==> config.mk <==
export PLATFORM = asap7
export DESIGN_NAME = alu_mul_sequencer
export DESIGN_NICKNAME = d
export VERILOG_FILES = /design/src/rtl/alu_pkg.sv /design/src/rtl/alu_mul_sequencer.sv
export SDC_FILE = /design/constraint.sdc
export NUM_CORES = 1
export LEC_CHECK = 0
export BUFFER_PORTS_ARGS = -buffer_cell BUFx4_ASAP7_75t_R
export CAP_MARGIN = 30
export CORE_UTILIZATION = 59
export CORNER = WC
export CTS_CLUSTER_SIZE = 8
export DETAILED_ROUTE_END_ITERATION = 12
export PLACE_DENSITY = 0.89
export SLEW_MARGIN = 20
export SYNTH_ARGS = -nofsm -noshare
export SYNTH_HDL_FRONTEND = slang
export SYNTH_SLANG_ARGS = --single-unit
==> constraint.sdc <==
# times in ps, capacitances in fF
create_clock -name clock -period 1155 [get_ports clock]
set_input_delay 173.25 -clock clock [delete_from_list [all_inputs] [get_ports clock]]
set_output_delay 173.25 -clock clock [all_outputs]
set_load 3 [all_outputs]
==> src/rtl/alu_pkg.sv <==
// alu_pkg: ALU function-select codes, status bit indices and sequencer states
package alu_pkg;
  localparam logic [4:0] FS_AND  = 5'b00000;
  localparam logic [4:0] FS_OR   = 5'b00100;
  localparam logic [4:0] FS_ADD  = 5'b01000;
  localparam logic [4:0] FS_XOR  = 5'b01100;
  localparam logic [4:0] FS_SHL  = 5'b10000;
  localparam logic [4:0] FS_SHR  = 5'b10100;
  localparam logic [4:0] FS_ZERO = 5'b11000;
  localparam int ST_Z = 0;
  localparam int ST_N = 1;
  localparam int ST_C = 2;
  localparam int ST_V = 3;
  typedef enum logic [2:0] {S_IDLE, S_ADD, S_SHL, S_SHR, S_DONE} seq_state_e;
endpackage

==> src/rtl/alu_mul_sequencer.sv <==
// alu_mul_sequencer: 64x64 shift-add multiplier sequencing an external ALU
module alu_mul_sequencer
  import alu_pkg::*;
(
  input  logic        clock,
  input  logic        reset,
  input  logic        in_valid,
  output logic        in_ready,
  input  logic [63:0] in_a,
  input  logic [63:0] in_b,
  output logic        out_valid,
  input  logic        out_ready,
  output logic [63:0] out_result,
  output logic        out_ovf,
  output logic [63:0] alu_a,
  output logic [63:0] alu_b,
  output logic [4:0]  alu_fs,
  output logic        alu_c0,
  input  logic [63:0] alu_f,
  input  logic [3:0]  alu_status
);
  seq_state_e  state_q;
  logic [63:0] mcand_q, mplier_q, acc_q;
  logic        ovf_q, in_ready_q, out_valid_q;
  logic        unused_status;
  assign unused_status = ^{alu_status[ST_V], alu_status[ST_N], alu_status[ST_Z]};
  assign in_ready   = in_ready_q;
  assign out_valid  = out_valid_q;
  assign out_result = acc_q;
  assign out_ovf    = ovf_q;
  assign alu_c0     = 1'b0;
  // ALU operands and function select decoded from the current step
  always_comb begin
    alu_a  = state_q == S_ADD ? acc_q : state_q == S_SHL ? mcand_q : state_q == S_SHR ? mplier_q : '0;
    alu_b  = state_q == S_ADD ? mcand_q : (state_q == S_SHL || state_q == S_SHR) ? 64'd1 : '0;
    alu_fs = state_q == S_ADD ? FS_ADD : state_q == S_SHL ? FS_SHL : state_q == S_SHR ? FS_SHR : FS_ZERO;
  end
  // Sequencer FSM; overflow tracks adder carries and multiplicand bits shifted out while multiplier bits remain
  always_ff @(posedge clock) begin
    if (reset) begin
      state_q     <= S_IDLE;
      mcand_q     <= '0;
      mplier_q    <= '0;
      acc_q       <= '0;
      ovf_q       <= 1'b0;
      in_ready_q  <= 1'b1;
      out_valid_q <= 1'b0;
    end else begin
      case (state_q)
        S_IDLE: if (in_valid) begin
          mcand_q     <= in_a;
          mplier_q    <= in_b;
          acc_q       <= '0;
          ovf_q       <= 1'b0;
          in_ready_q  <= 1'b0;
          out_valid_q <= in_b == '0;
          state_q     <= in_b == '0 ? S_DONE : S_ADD;
        end
        S_ADD: begin
          if (mplier_q[0]) begin
            acc_q <= alu_f;
            ovf_q <= ovf_q | alu_status[ST_C];
          end
          state_q <= S_SHL;
        end
        S_SHL: begin
          mcand_q <= alu_f;
          if (mcand_q[63] && |mplier_q[63:1]) ovf_q <= 1'b1;
          state_q <= S_SHR;
        end
        S_SHR: begin
          mplier_q    <= alu_f;
          out_valid_q <= alu_f == '0;
          state_q     <= alu_f == '0 ? S_DONE : S_ADD;
        end
        S_DONE: if (out_ready) begin
          out_valid_q <= 1'b0;
          in_ready_q  <= 1'b1;
          state_q     <= S_IDLE;
        end
        default: begin
          in_ready_q  <= 1'b1;
          out_valid_q <= 1'b0;
          state_q     <= S_IDLE;
        end
      endcase
    end
  end
endmodule
# --- After elaboration in Yosys (flattened, before gate mapping) ---
# Cells that the tools add are included.
op_classes:
  multipliers: 0
  n_addsub: 0
  bitwise: 3
  n_lt_le_gt_ge: 0
  mux: 29
  reduce_logical: 19
  div_mod_pow: 0
  eq_ne: 8
  shifts: 0
ops:
  columns: ["op", "count"]
  rows:
  - ["$mux W64", 8]
  - ["$pmux W64 S2", 3]
  - ["$logic_not A64 Y1", 2]
  - ["$reduce_or A63 Y1", 1]
  - ["$pmux W3 S5", 1]
  - ["$mux W3", 4]
  - ["$reduce_and A3 Y1", 3]
  - ["$mux W4", 2]
  - ["$mux W1", 7]
  - ["$eq A3 B2 Y1 const B", 2]
  - ["$ne A2 B2 Y1 const B", 3]
  - ["$pmux W1 S3", 2]
  - ["$reduce_and A2 Y1", 3]
  - ["$reduce_bool A2 Y1", 3]
  - ["$mux W5", 1]
  - ["$pmux W1 S4", 1]
  - ["$reduce_and A4 Y1", 1]
  - ["$eq A3 B1 Y1 const B", 1]
  - ["$eq A3 B3 Y1 const B", 1]
  - ["$logic_not A3 Y1", 1]
  - ["$reduce_bool A3 Y1", 1]
  - ["$reduce_or A3 Y1", 1]
  - ["$ne A2 B1 Y1 const B", 1]
  - ["$not A1 Y1", 2]
  - ["4 further kinds", 4]
totals:
  elab_cells: 66
  latchBits: 0
  register_bits: 198
  in_bits: 200
  mem_bits_ro: 0
  output_inout_bits: 201
  mem_count: 0
  mem_bits_rw: 0

# --- Depth between registers and ports, before layout ---
# Gate-level depths: netlist (run 1).
depth:
  ltp_word: 4
  mapped_depth: 9
  depth_no_buf: 6

# --- Least setup slack after synthesis (run 1) ---
# OpenSTA, ideal clock, no wires.
synth_timing:
  path_type: "input -> register"
  startpoint: "input in_b[46]"
  endpoint: "register out_valid_q, in the netlist out_valid"
  stages: 7
  arrival_ps: 517.7
  setup_time_ps: 26.8
  slack_ps: 610.4
  required_time_ps: 1128.2
  path_buffers: 1
  cell_sequence: "OR4x1 OR5x1 OR4x1 OR4x1 OAI22x1 OA211x2 BUFx6f"
synth_via:
  elab_chain_len: 3
synth_rtl:
  columns: ["item", "line", "rtl"]
  rows:
  - ["start: declaration", "alu_mul_sequencer.sv:10", "input logic [63:0] in_b,"]
  - ["$logic_not A64 Y1", "alu_mul_sequencer.sv:56", "out_valid_q <= in_b == '0;"]
  - ["$mux W1", "alu_mul_sequencer.sv:50", "S_IDLE: if (in_valid) begin"]
  - ["$pmux W1 S4", "alu_mul_sequencer.sv:49", "case (state_q)"]
  - ["end signal: assignment", "alu_mul_sequencer.sv:47", "out_valid_q <= 1'b0;"]
  - ["end signal: assignment", "alu_mul_sequencer.sv:56", null]
  - ["end signal: assignment", "alu_mul_sequencer.sv:73", "out_valid_q <= alu_f == '0;"]
  - ["end: declaration", "alu_mul_sequencer.sv:24", "logic ovf_q, in_ready_q, out_valid_q;"]
# Every way passes these cells. The select of a mux whose other input is x is not followed.
# A chain may end at the register's enable or synchronous reset.

# --- Worst setup path after layout (run 1) ---
layout_timing:
  startpoint: "register state_q[1]"
  endpoint: "output alu_a[62]"
layout_via:
  elab_chain_len: 4
  word_cells_on_any_way: 6
  classes_between: "3 x eq/ne; 3 x mux"
layout_rtl:
  columns: ["item", "line", "rtl"]
  rows:
  - ["start: declaration", "alu_mul_sequencer.sv:22", "seq_state_e state_q;"]
  - ["start signal: assignment", "alu_mul_sequencer.sv:57", "state_q <= in_b == '0 ? S_DONE : S_ADD;"]
  - ["start signal: assignment", "alu_mul_sequencer.sv:74", "state_q <= alu_f == '0 ? S_DONE : S_ADD;"]
  - ["$eq A3 B2 Y1", "alu_mul_sequencer.sv:34", "alu_a = state_q == S_ADD ? acc_q : state_q == S_SHL ? mcand_q : state_q == S_SHR ? mplier_q : '0;"]
  - ["$mux W64 (2 in series)", "alu_mul_sequencer.sv:34", null]
  - ["$mux W64 (*)", "alu_mul_sequencer.sv:34", null]
  - ["end: declaration", "alu_mul_sequencer.sv:15", "output logic [63:0] alu_a,"]
# Mark *: on every way between the ends. The rest lies on a longest branch, timed or not.

==> results of run 1 <==
registers in the layout, indices dropped and copies added, names as in the netlist:
signal,cells
out_valid,1
mcand_q,64
out_ovf,1
in_ready,1
mplier_q,64
out_result,64
state_q,3
cell families after synthesis:
kind of cell / after synthesis
AO/OA/AOI/OAI: 462
flip-flops: 198
buffers and inverters: 340
AND/OR/NAND/NOR: 597
other: 1
cell type report:
class                           count  area share [%]
Clock buffer                       20            1.81
Tie cell                            3          0.0594
Clock inverter                     12            1.13
Sequential cell                   198            26.2
Inverter                           74            1.51
Timing Repair Buffer              426            20.3
Multi-Input combinational cell   1059            47.3
Tap cell                          130            1.72
report_power, final:
group	total (mW)	internal (mW)	switching (mW)
logic	0.186	0.0979	0.0858
clock network	0.129	0.0621	0.0668
registers	0.209	0.187	0.0209
metal layers:
layer / routed length [um] / up-vias / track usage, %
M7: 0 / - / 0
M6: 0 / 0 / 0
M5: 314 / 0 / 5.84
M4: 791 / 276 / 6.27
M3: 2320 / 1461 / 29.4
M2: 1730 / 8087 / 35.0
M1: - / 5694 / -
worst min-delay path: stages:
cell	delay, ps
BUFx4	33
AO221x1	29
NOR2x1	12
stage by stage:
stage	worst slack, ps	area, um2	std cells	utilization [%]
3_3_place_gp	393	212	1880	67.9
3_5_place_dp	392	212	1880	67.9
2_1_floorplan	610	187	1600	-
4_1_cts	250	218	1912	70.0
5_1_grt	220	221	1922	70.9
6_report	255	221	1922	70.9
cell usage after synthesis, drive strengths merged:
| cell | n |
|---|---|
| AND2 | 320 |
| AND3 | 5 |
| AND4 | 11 |
| AND5 | 8 |
| AO21 | 193 |
| AO22 | 64 |
| AO221 | 1 |
| AO32 | 1 |
| BUF | 266 |
| DFFHQN | 198 |
| INV | 74 |
| NAND2 | 138 |
| NAND3 | 1 |
| NOR2 | 68 |
| OA21 | 3 |
| OA211 | 132 |
| OAI21 | 4 |
| OAI22 | 64 |
| OR2 | 2 |
| OR3 | 8 |
| OR4 | 23 |
| OR5 | 13 |
| TIELO | 1 |
worst min-delay path by stage:
stage,startpoint,cells past startpoint,end,slack (ps)
6_report,reset,3,out_ovf,96
5_1_grt,reset,3,out_ovf,89
4_1_cts,reset,3,out_ovf,93
3_5_place_dp,in_ready,2,in_ready,101
3_3_place_gp,in_ready,2,in_ready,100
2_1_floorplan,in_ready,2,in_ready,98
==> results by group, run 1 <==
GRT
  – Global-route wire length before repair: just under 8000 um
  – Congestion Overflow GR: 0
  – Vias in the first global route: about 14k
  – Largest net degree at the start of global routing: 117
  – Total track usage: 15.6%

Worst setup path
  – R2r setup slk: 435 ps
  – Startpoint types: flip-flop
  – CP max-delay cell: DFFHQNx3
  – Crit path DAT: 726 ps
  – Critical Path Stages: 6
  – Crit end category: output pin
  – Max incr delay on CP: 183 ps
  – Crit Path Class: reg -> out
  – Buffers and inverters on the worst path: 3
  – Worst reg2reg path startpoint: state_q[0]
  – Worst endpoint required time: 982 ps
  – Reg-to-reg endpoint: mplier_q[8]
  – Crit path to: alu_a[62]
  – CP Cell Sequence: INVx3 > BUFx2 > AO21x1 > OAI22x1 > AND2x2 > BUFx4
  – Worst Setup SP: state_q[1]
  – Delay-heaviest family, CP: buffers and inverters
  – Worst-path fanout max: 44
  – Reg2Reg Depth: 8

Floorplan
  – Row count: 65
  – Area of the die: 392 um2
  – Die span in x: 19.8 um
  – Initial Util: between 50% and 60%
  – Chip height: 19.8 um
  – Ports: 401
  – Core region area: 312 um2

Timing
  – Final setup viols: 0
  – Unrepaired setup endpoints after global routing: false
  – Fin crit share: 77.9%
  – Sum Neg Setup Slack: 0 ps
  – Slew @ Worst Pin: ~260 ps
  – Tmin final: 900 ps
  – Slew HR: approximately a fifth
  – Setup Skew: 8.53 ps
  – Hold_ws: between 90 and 100 ps
  – Final hold vios: 0
  – Fin. max-slew vios: 0
  – Max Freq: 1110 MHz

Detailed routing
  – Pre-antenna DRT Iters: 4
  – Via Count: 15.5k
  – WL/cell: about 2.7 um
  – Post-route ant nets: 0
  – Routed wire length: 5150 um
  – Via density: 8.07
  – Initial drt markers: between 400 and 500
  – DR DRC count: 0

Clocking
  – Total CTS buffers: 17
  – Worst skew pair latency: 131 ps
  – Clk pin slew, worst setup/hold paths: about 28 ps
  – Postcts setup bufs: 0
  – H-tree depth: 4
  – Cts repair resizes: 0
  – CTS Buffer Depth: 2
  – CTS tree: done
  – Hold buffer count at cts: 0
  – Clock Root Buffer: BUFx4
  – CTS Sinks: 198

Logic synthesis
  – Netlist Area Pre-Place: 187 um2
  – Share of the synthesized area in the top cell type: 30.9%
  – Simple-Gate Fraction of Synth Area: 28.6%
  – Register area share after synthesis: a little over 30%
  – Distinct cells, synth: 32
  – Main combinational cell family by area after synthesis: simple AND/OR/NAND/NOR gates
  – Xor and xnor area share after synthesis: 0%
  – Cell accounting for the most synthesized area: DFFHQNx1
  – Adder-cell share of the synthesized area: 0%
  – Compound-Gate Fraction of Synth Area: 27.3%
  – Synthesized area per cell: roughly 0.12 um2
  – Syn. warnings: 1
  – Top cells by area, synth: DFFHQNx1 (31%), AND2x2 (15%), AO21x1 (9.0%), OA211x2 (8.2%), BUFx2 (7.3%)
  – Register bit total from synthesis: 198
  – Mapped Cells: 1598

Finish
  – Nets: ~2.0k
  – # fillers: 1539
  – Inserted Diodes: 0
  – Register area: 57.8 um2
  – Most common cell after layout, fill and taps aside: BUFx4
  – Synth-to-Final Area Change: 18.2%
  – Commonest non-fill, non-tap cells in the layout: BUFx4 (395), AND2x2 (320), DFFHQNx1 (195)
  – Fraction of layout instances using a drive strength above 1: 51.8%
  – Area of the multi-input gates: around 100 um2

Place
  – Final HPWL DP: 3700 um
  – RePlAce Congestion: 0.587
  – IO Port Bufs: 394

Power and ir drop
  – Peak supply drop: roughly 0.0011 V
  – PwrDens: approximately 2400 nW/um2
  – Leakage: around 3400 nW
  – Overall Power: about 0.52 mW

Job
  – Max-Cap Viols: 0

Status
  – Outcome: finished clean

Hold path
  – Worst Hold Class: in -> reg
Power figures use the tool's default switching activity.
==> inputs of run 2 (changes only) <==
--- a/config.mk
+++ b/config.mk
@@ -7,11 +7,11 @@
 export LEC_CHECK = 0
 export BUFFER_PORTS_ARGS = -buffer_cell BUFx4_ASAP7_75t_R
 export CAP_MARGIN = 30
-export CORE_UTILIZATION = 59
+export CORE_UTILIZATION = 55
 export CORNER = WC
 export CTS_CLUSTER_SIZE = 8
 export DETAILED_ROUTE_END_ITERATION = 12
-export PLACE_DENSITY = 0.89
+export PLACE_DENSITY = 0.84
 export SLEW_MARGIN = 20
 export SYNTH_ARGS = -nofsm -noshare
 export SYNTH_HDL_FRONTEND = slang
==> constraint.sdc (replaced) <==
# times in ps, capacitances in fF
create_clock -name clock -period 930 [get_ports clock]
set_input_delay 139.5 -clock clock [delete_from_list [all_inputs] [get_ports clock]]
set_output_delay 139.5 -clock clock [all_outputs]
set_load 3 [all_outputs]
==> run 2 against run 1 <==
Effect of this change: first-iteration DRC count decreased by 3.1%; die area grew 6.5%; clock skew is 2.3 ps higher; count of clock-buffer cells in the layout grew 1; cell count down 0.10%; sequential share of layout area grew 0.18 points; non-clock buffer count fell by 6; largest cell class unchanged.
==> results by group, run 2 (synthesis gave the netlist of run 1 again) <==
Detailed routing
  – Initial drt markers: 407 (was 420)
  – Via density: 7.94 (was 8.07)
  – Post-route ant nets: 0 (unchanged)
  – Routed wire length: 5150 um (unchanged)
  – WL M3: 2310 um (was 2320 um)
  – DR DRC count: 0 (unchanged)
  – M2 WL: 1750 um (was 1730 um)
  – Via Count: 15.2k (was 15.5k)
  – WL/cell: 2.68 um (about the same)
  – Pre-antenna DRT Iters: 4 (unchanged)
  – M4 WL: 756 um (was 791 um)

Timing
  – Max Freq: between 1000 and 1500 MHz
  – Slew HR: 21.9% (was 19.6%)
  – Setup Skew: 10.8 ps (was 8.53 ps)
  – Fin. max-slew vios: 0 (unchanged)
  – Sum Neg Setup Slack: 0 ps (unchanged)
  – Unrepaired setup endpoints after global routing: false (unchanged)
  – Hold_ws: 64.9 ps (was 96.2 ps)
  – Final setup viols: 0 (unchanged)
  – Final hold vios: 0 (unchanged)
  – Slew @ Worst Pin: 250 ps (was 257 ps)
  – Tmin final: about 870 ps
  – Fin crit share: 93.4%

Finish
  – Nets: 1973 (was 1979)
  – Inserted Diodes: 0 (unchanged)
  – Most common cell after layout, fill and taps aside: BUFx4 (unchanged)
  – Commonest non-fill, non-tap cells in the layout: BUFx4 (395), AND2x2 (320), DFFHQNx1 (195) (unchanged)
  – Synth-to-Final Area Change: 17.5% (was 18.2%)
  – Fraction of layout instances using a drive strength above 1: 51.6% (was 51.8%)

Power and ir drop
  – Sequential power share: 40.2% (was 39.8%)
  – Clock network power share: 25.1% (was 24.6%)
  – Logic gate share of total power: 34.7% (was 35.6%)
  – Net Switching: 0.214 mW (was 0.174 mW)
  – Peak supply drop: 0.00126 V (was 0.00108 V)
  – PwrDens: 2960 nW/um2 (was 2370 nW/um2)
  – P_int: 0.432 mW (was 0.347 mW)
  – Leakage: 3320 nW (was 3360 nW)
  – Sw Share: 32.9% (was 33.1%)

Floorplan
  – Die span in x: 20.4 um (was 19.8 um)
  – Ports: 401 (unchanged)
  – Chip height: 20.4 um (was 19.8 um)
  – Area of the die: 417 um2 (was 392 um2)
  – Row count: 67 (was 65)
  – Core region area: 332 um2 (was 312 um2)
  – Initial Util: 56.3% (was 59.9%)

GRT
  – Global-route wire length before repair: 7620 um (was 7690 um)
  – Congestion Overflow GR: 0 (unchanged)
  – Vias in the first global route: 13.7k (was 13.9k)
  – Largest net degree at the start of global routing: 106 (was 117)
  – Total track usage: 14.6% (was 15.6%)

Clocking
  – Worst skew pair latency: 130 ps (was 131 ps)
  – Cts repair resizes: 0 (unchanged)
  – CTS tree: done (unchanged)
  – Hold buffer count at cts: 0 (unchanged)
  – CTS Sinks: 198 (unchanged)
  – CTS Buffer Depth: 2 (unchanged)
  – H-tree depth: 4 (unchanged)
  – Postcts setup bufs: 0 (unchanged)
  – Clock Root Buffer: BUFx4 (unchanged)
  – Clk pin slew, worst setup/hold paths: 27 ps (was 28 ps)
  – Total CTS buffers: 17 (unchanged)

Hold path
  – Worst Hold Class: in -> reg (unchanged)

Place
  – Final HPWL DP: 3780 um (was 3700 um)
  – IO Port Bufs: 394 (unchanged)
  – RePlAce Congestion: 0.579 (was 0.587)

Worst setup path
  – Crit end category: output pin (unchanged)
  – Crit path DAT: 729 ps (was 726 ps)
  – Worst-path fanout max: 45 (was 44)
  – Worst endpoint required time: 791 ps (was 982 ps)
  – Startpoint types: flip-flop (unchanged)
  – Crit Path Class: reg -> out (unchanged)

Job
  – Max-Cap Viols: 0 (unchanged)

Status
  – Outcome: finished clean (unchanged)
[run 2: changes by cell type in the layout (fill, tap and decap cells not counted), sizes merged]
cell  before  now
BUF      446  441
INV       80   79
[run 2: final timing paths]
path / to / from / slack, ps / cells after the start
hold / removal: out_ovf / reset / 65 / 3
setup reg to reg: mcand_q[14] / state_q[1] / 201 / 7
hold reg to reg: in_ready / in_ready / 104 / 2
setup / recovery: alu_b[31] / state_q[1] / 61 / 5
[run 2: critical path: stages, from the launching register on]
cell and delay (ps):
DFFHQNx3 187, NAND2x1 62, OR2x2 104, BUFx3 114, NOR2x1 40, BUFx4 53
[run 2: cell type report]
class | count | area (um2)
fillers | 1756 | 113
multi-input cells | 1059 | 105
flip-flops and latches | 198 | 57.8
repair buffers | 420 | 43.0
clock buffers | 21 | 4.20
well taps | 134 | 3.91
inverters | 74 | 3.34
clock inverters | 11 | 2.49
tie cells | 3 | 0.131
[run 2: per-layer routing]
metal	GRT usage (%)	share of wire (%)
M2	32.7	34
M3	27.5	45
M4	6.09	15
M5	5.50	6.3
M6	0.183	0.14
M7	0	0
[run 2: stage by stage]
step                      area (um2)  util, %  power, mW  setup WS (ps)  std cells
after global placement           212     63.9      0.488            208       1886
final                            219     66.1      0.649           61.5       1920
after detailed placement         212     63.9      0.490            204       1886
after floorplan                  187        -      0.453            419       1600
after CTS                        219     65.9      0.648           69.7       1918
after global routing             219     66.1      0.665           32.5       1920
[run 2: power groups by stage]
stage	clock network (mW)	registers, mW	logic, mW
5_1_grt	0.168	0.262	0.234
3_5_place_dp	0	0.267	0.223
6_report	0.163	0.261	0.225
4_1_cts	0.163	0.260	0.224
2_1_floorplan	0	0.260	0.194
3_3_place_gp	0	0.267	0.221
==> inputs of run 3 (changes only) <==
==> constraint.sdc (replaced) <==
# times in ps, capacitances in fF
create_clock -name clock -period 930 [get_ports clock]
set_input_delay 46.5 -clock clock [delete_from_list [all_inputs] [get_ports clock]]
set_output_delay 46.5 -clock clock [all_outputs]
set_load 3 [all_outputs]
==> run 3 against run 2 <==
Effect of this change: critical path depth rose by 1; non-clock buffer count rose by 112; die area did not move; largest power group unchanged; clock skew fell by 1.8 ps; worst setup slack improved by 78 ps; largest cell class unchanged; fmax rose by 9.9%.
==> results by group, run 3 (synthesis gave the netlist of run 1 again) <==
Hold path
  – Worst Hold Class: in -> reg (unchanged)
  – Hold path startpoint: in_b[31] (was reset)

Finish
  – Design area: 229 um2 (was 219 um2)
  – Inserted Diodes: 0 (unchanged)
  – Synth-to-Final Area Change: 22.7% (was 17.5%)
  – Commonest non-fill, non-tap cells in the layout: BUFx4 (395), AND2x2 (320), DFFHQNx1 (195) (unchanged)
  – Post-Layout Cell Count: 2032 (was 1920)
  – Nets: 2085 (was 1973)
  – Most common cell after layout, fill and taps aside: BUFx4 (unchanged)
  – Fraction of layout instances using a drive strength above 1: 54.5% (was 51.6%)

Worst setup path
  – Crit Path Class: reg -> out (unchanged)
  – Startpoint types: flip-flop (unchanged)
  – Reg-to-reg endpoint: mcand_q[37] (was mcand_q[14])
  – Worst reg2reg path startpoint: state_q[0] (was state_q[1])
  – Reg2Reg Depth: 6 (was 7)
  – Worst endpoint required time: 884 ps (was 791 ps)
  – Crit path to: alu_a[22] (was alu_b[31])
  – Crit path DAT: 744 ps (was 729 ps)
  – Crit end category: output pin (unchanged)
  – Worst-path fanout max: 36 (was 45)
  – R2r setup slk: 216 ps (was 201 ps)
  – Worst Setup SP: state_q[1] (unchanged)

Detailed routing
  – Via Count: 15.9k (was 15.2k)
  – Pre-antenna DRT Iters: 4 (unchanged)
  – WL/cell: 2.62 um (was 2.68 um)
  – DR DRC count: 0 (unchanged)
  – Routed wire length: 5330 um (was 5150 um)
  – Initial drt markers: 317 (was 407)
  – Post-route ant nets: 0 (unchanged)
  – Via density: 7.82 (was 7.94)

Timing
  – Max Freq: 1270 MHz (was 1150 MHz)
  – Unrepaired setup endpoints after global routing: false (unchanged)
  – Tmin final: 790 ps (was 869 ps)
  – Fin crit share: 85.0% (was 93.4%)
  – Fin. max-slew vios: 0 (unchanged)
  – Final hold vios: 0 (unchanged)
  – Hold_ws: 4.60 ps (was 64.9 ps)
  – Slew HR: 23.0% (was 21.9%)
  – Final setup viols: 0 (unchanged)
  – Sum Neg Setup Slack: 0 ps (unchanged)
  – Slew @ Worst Pin: 247 ps (was 250 ps)
  – Setup Skew: 9.02 ps (was 10.8 ps)
  – Final WS setup: 140 ps (was 61.5 ps)

Power and ir drop
  – PwrDens: 2930 nW/um2 (was 2960 nW/um2)
  – Peak supply drop: 0.00128 V (was 0.00126 V)
  – Leakage: 3490 nW (was 3320 nW)

GRT
  – Total track usage: 14.8% (was 14.6%)
  – M3 GRT Util: 28.4% (was 27.5%)
  – Largest net degree at the start of global routing: 118 (was 106)
  – Global-route wire length before repair: 7730 um (was 7620 um)
  – M2 Track Usage GR: 32.1% (was 32.7%)
  – Vias in the first global route: 14.1k (was 13.7k)
  – Congestion Overflow GR: 0 (unchanged)
  – M4 Usage GRT: 6.24% (was 6.09%)
  – GR peak layer: M2 (unchanged)

Clocking
  – CTS Buffer Depth: 2 (unchanged)
  – Clock Root Buffer: BUFx4 (unchanged)
  – Clk pin slew, worst setup/hold paths: 31 ps (was 27 ps)
  – Total CTS buffers: 17 (unchanged)
  – CTS tree: done (unchanged)
  – CTS Sinks: 198 (unchanged)
  – Worst skew pair latency: 131 ps (was 130 ps)
  – H-tree depth: 4 (unchanged)
  – Cts repair resizes: 0 (unchanged)

Status
  – Outcome: finished clean (unchanged)

Place
  – Final HPWL DP: 3740 um (was 3780 um)
  – IO Port Bufs: 394 (unchanged)
  – RePlAce Congestion: 0.583 (was 0.579)
  – Place WS: 230 ps (was 204 ps)
  – Placed insts: 1884 (was 1886)
  – Area after DPL: 212 um2 (about the same)

Floorplan
  – Core region area: 332 um2 (unchanged)
  – Chip height: 20.4 um (unchanged)
  – Row count: 67 (unchanged)
  – Area of the die: 417 um2 (unchanged)
  – Ports: 401 (unchanged)
  – Die span in x: 20.4 um (unchanged)
  – Initial Util: 56.3% (unchanged)

Job
  – Max-Cap Viols: 0 (unchanged)
-- run 3: cell count changes in the layout (fill, tap and decap cells not counted) --
cell,change
BUFx10,+1
INVx5,+1
BUFx16f,+1
BUFx4f,+1
CKINVDCx6p67,+1
BUFx3,-2
BUFx12f,+4
BUFx5,-1
INVx6,-1
BUFx24,+2
CKINVDCx5p33,-2
BUFx2,+107
-- run 3: power by group --
part	switching, mW	leakage [nW]	internal, mW	total, mW
Combinational	0.107	2820	0.125	0.235
Clock	0.0828	122	0.0940	0.177
Sequential	0.0269	544	0.233	0.260
-- run 3: how the worst min path moves through the flow --
stage / depth (start not counted) / end / slack (ps)
after global placement: 2 / in_ready / 100
final: 3 / mplier_q[31] / 5
after global routing: 3 / mcand_q[57] / -0.02
after CTS: 3 / mcand_q[58] / 0.9
after floorplan: 2 / out_ovf / 65
after detailed placement: 2 / in_ready / 103
-- run 3: timing repair --
| item | 4_1_cts | 5_1_grt |
|---|---|---|
| hold buffers | 68 | 39 |
| setup buffers | 0 | 0 |
| hold endpoints to repair | 67 | 39 |
-- run 3: through the flow --
stage	power (mW)	util, %
2_1_floorplan	0.453	-
3_3_place_gp	0.488	63.8
3_5_place_dp	0.490	63.8
4_1_cts	0.665	67.4
5_1_grt	0.688	69.0
6_report	0.672	69.0
-- run 3: per-layer routing --
metal / up-vias / routed length, um
M1: 5906 / -
M2: 8293 / 1750
M3: 1405 / 2430
M4: 278 / 803
M5: 4 / 345
M6: 0 / 0
M7: - / 0
-- run 3: area by class of cell --
cell class	instances	area, um2
clock buffer	22	4.91
clock inverter	10	2.19
fill	1630	103
inverter	74	3.34
multi-input combinational	1059	105
sequential	198	57.8
tap	134	3.91
tie	3	0.131
timing repair buffer	532	52.4
-- run 3: critical path, stage by stage (launching register included) --
cell,delay (ps)
DFFHQNx3,174
INVx3,110
BUFx2,130
AO21x1,60
OAI22x1,19
AND2x2,40
BUFx4,44
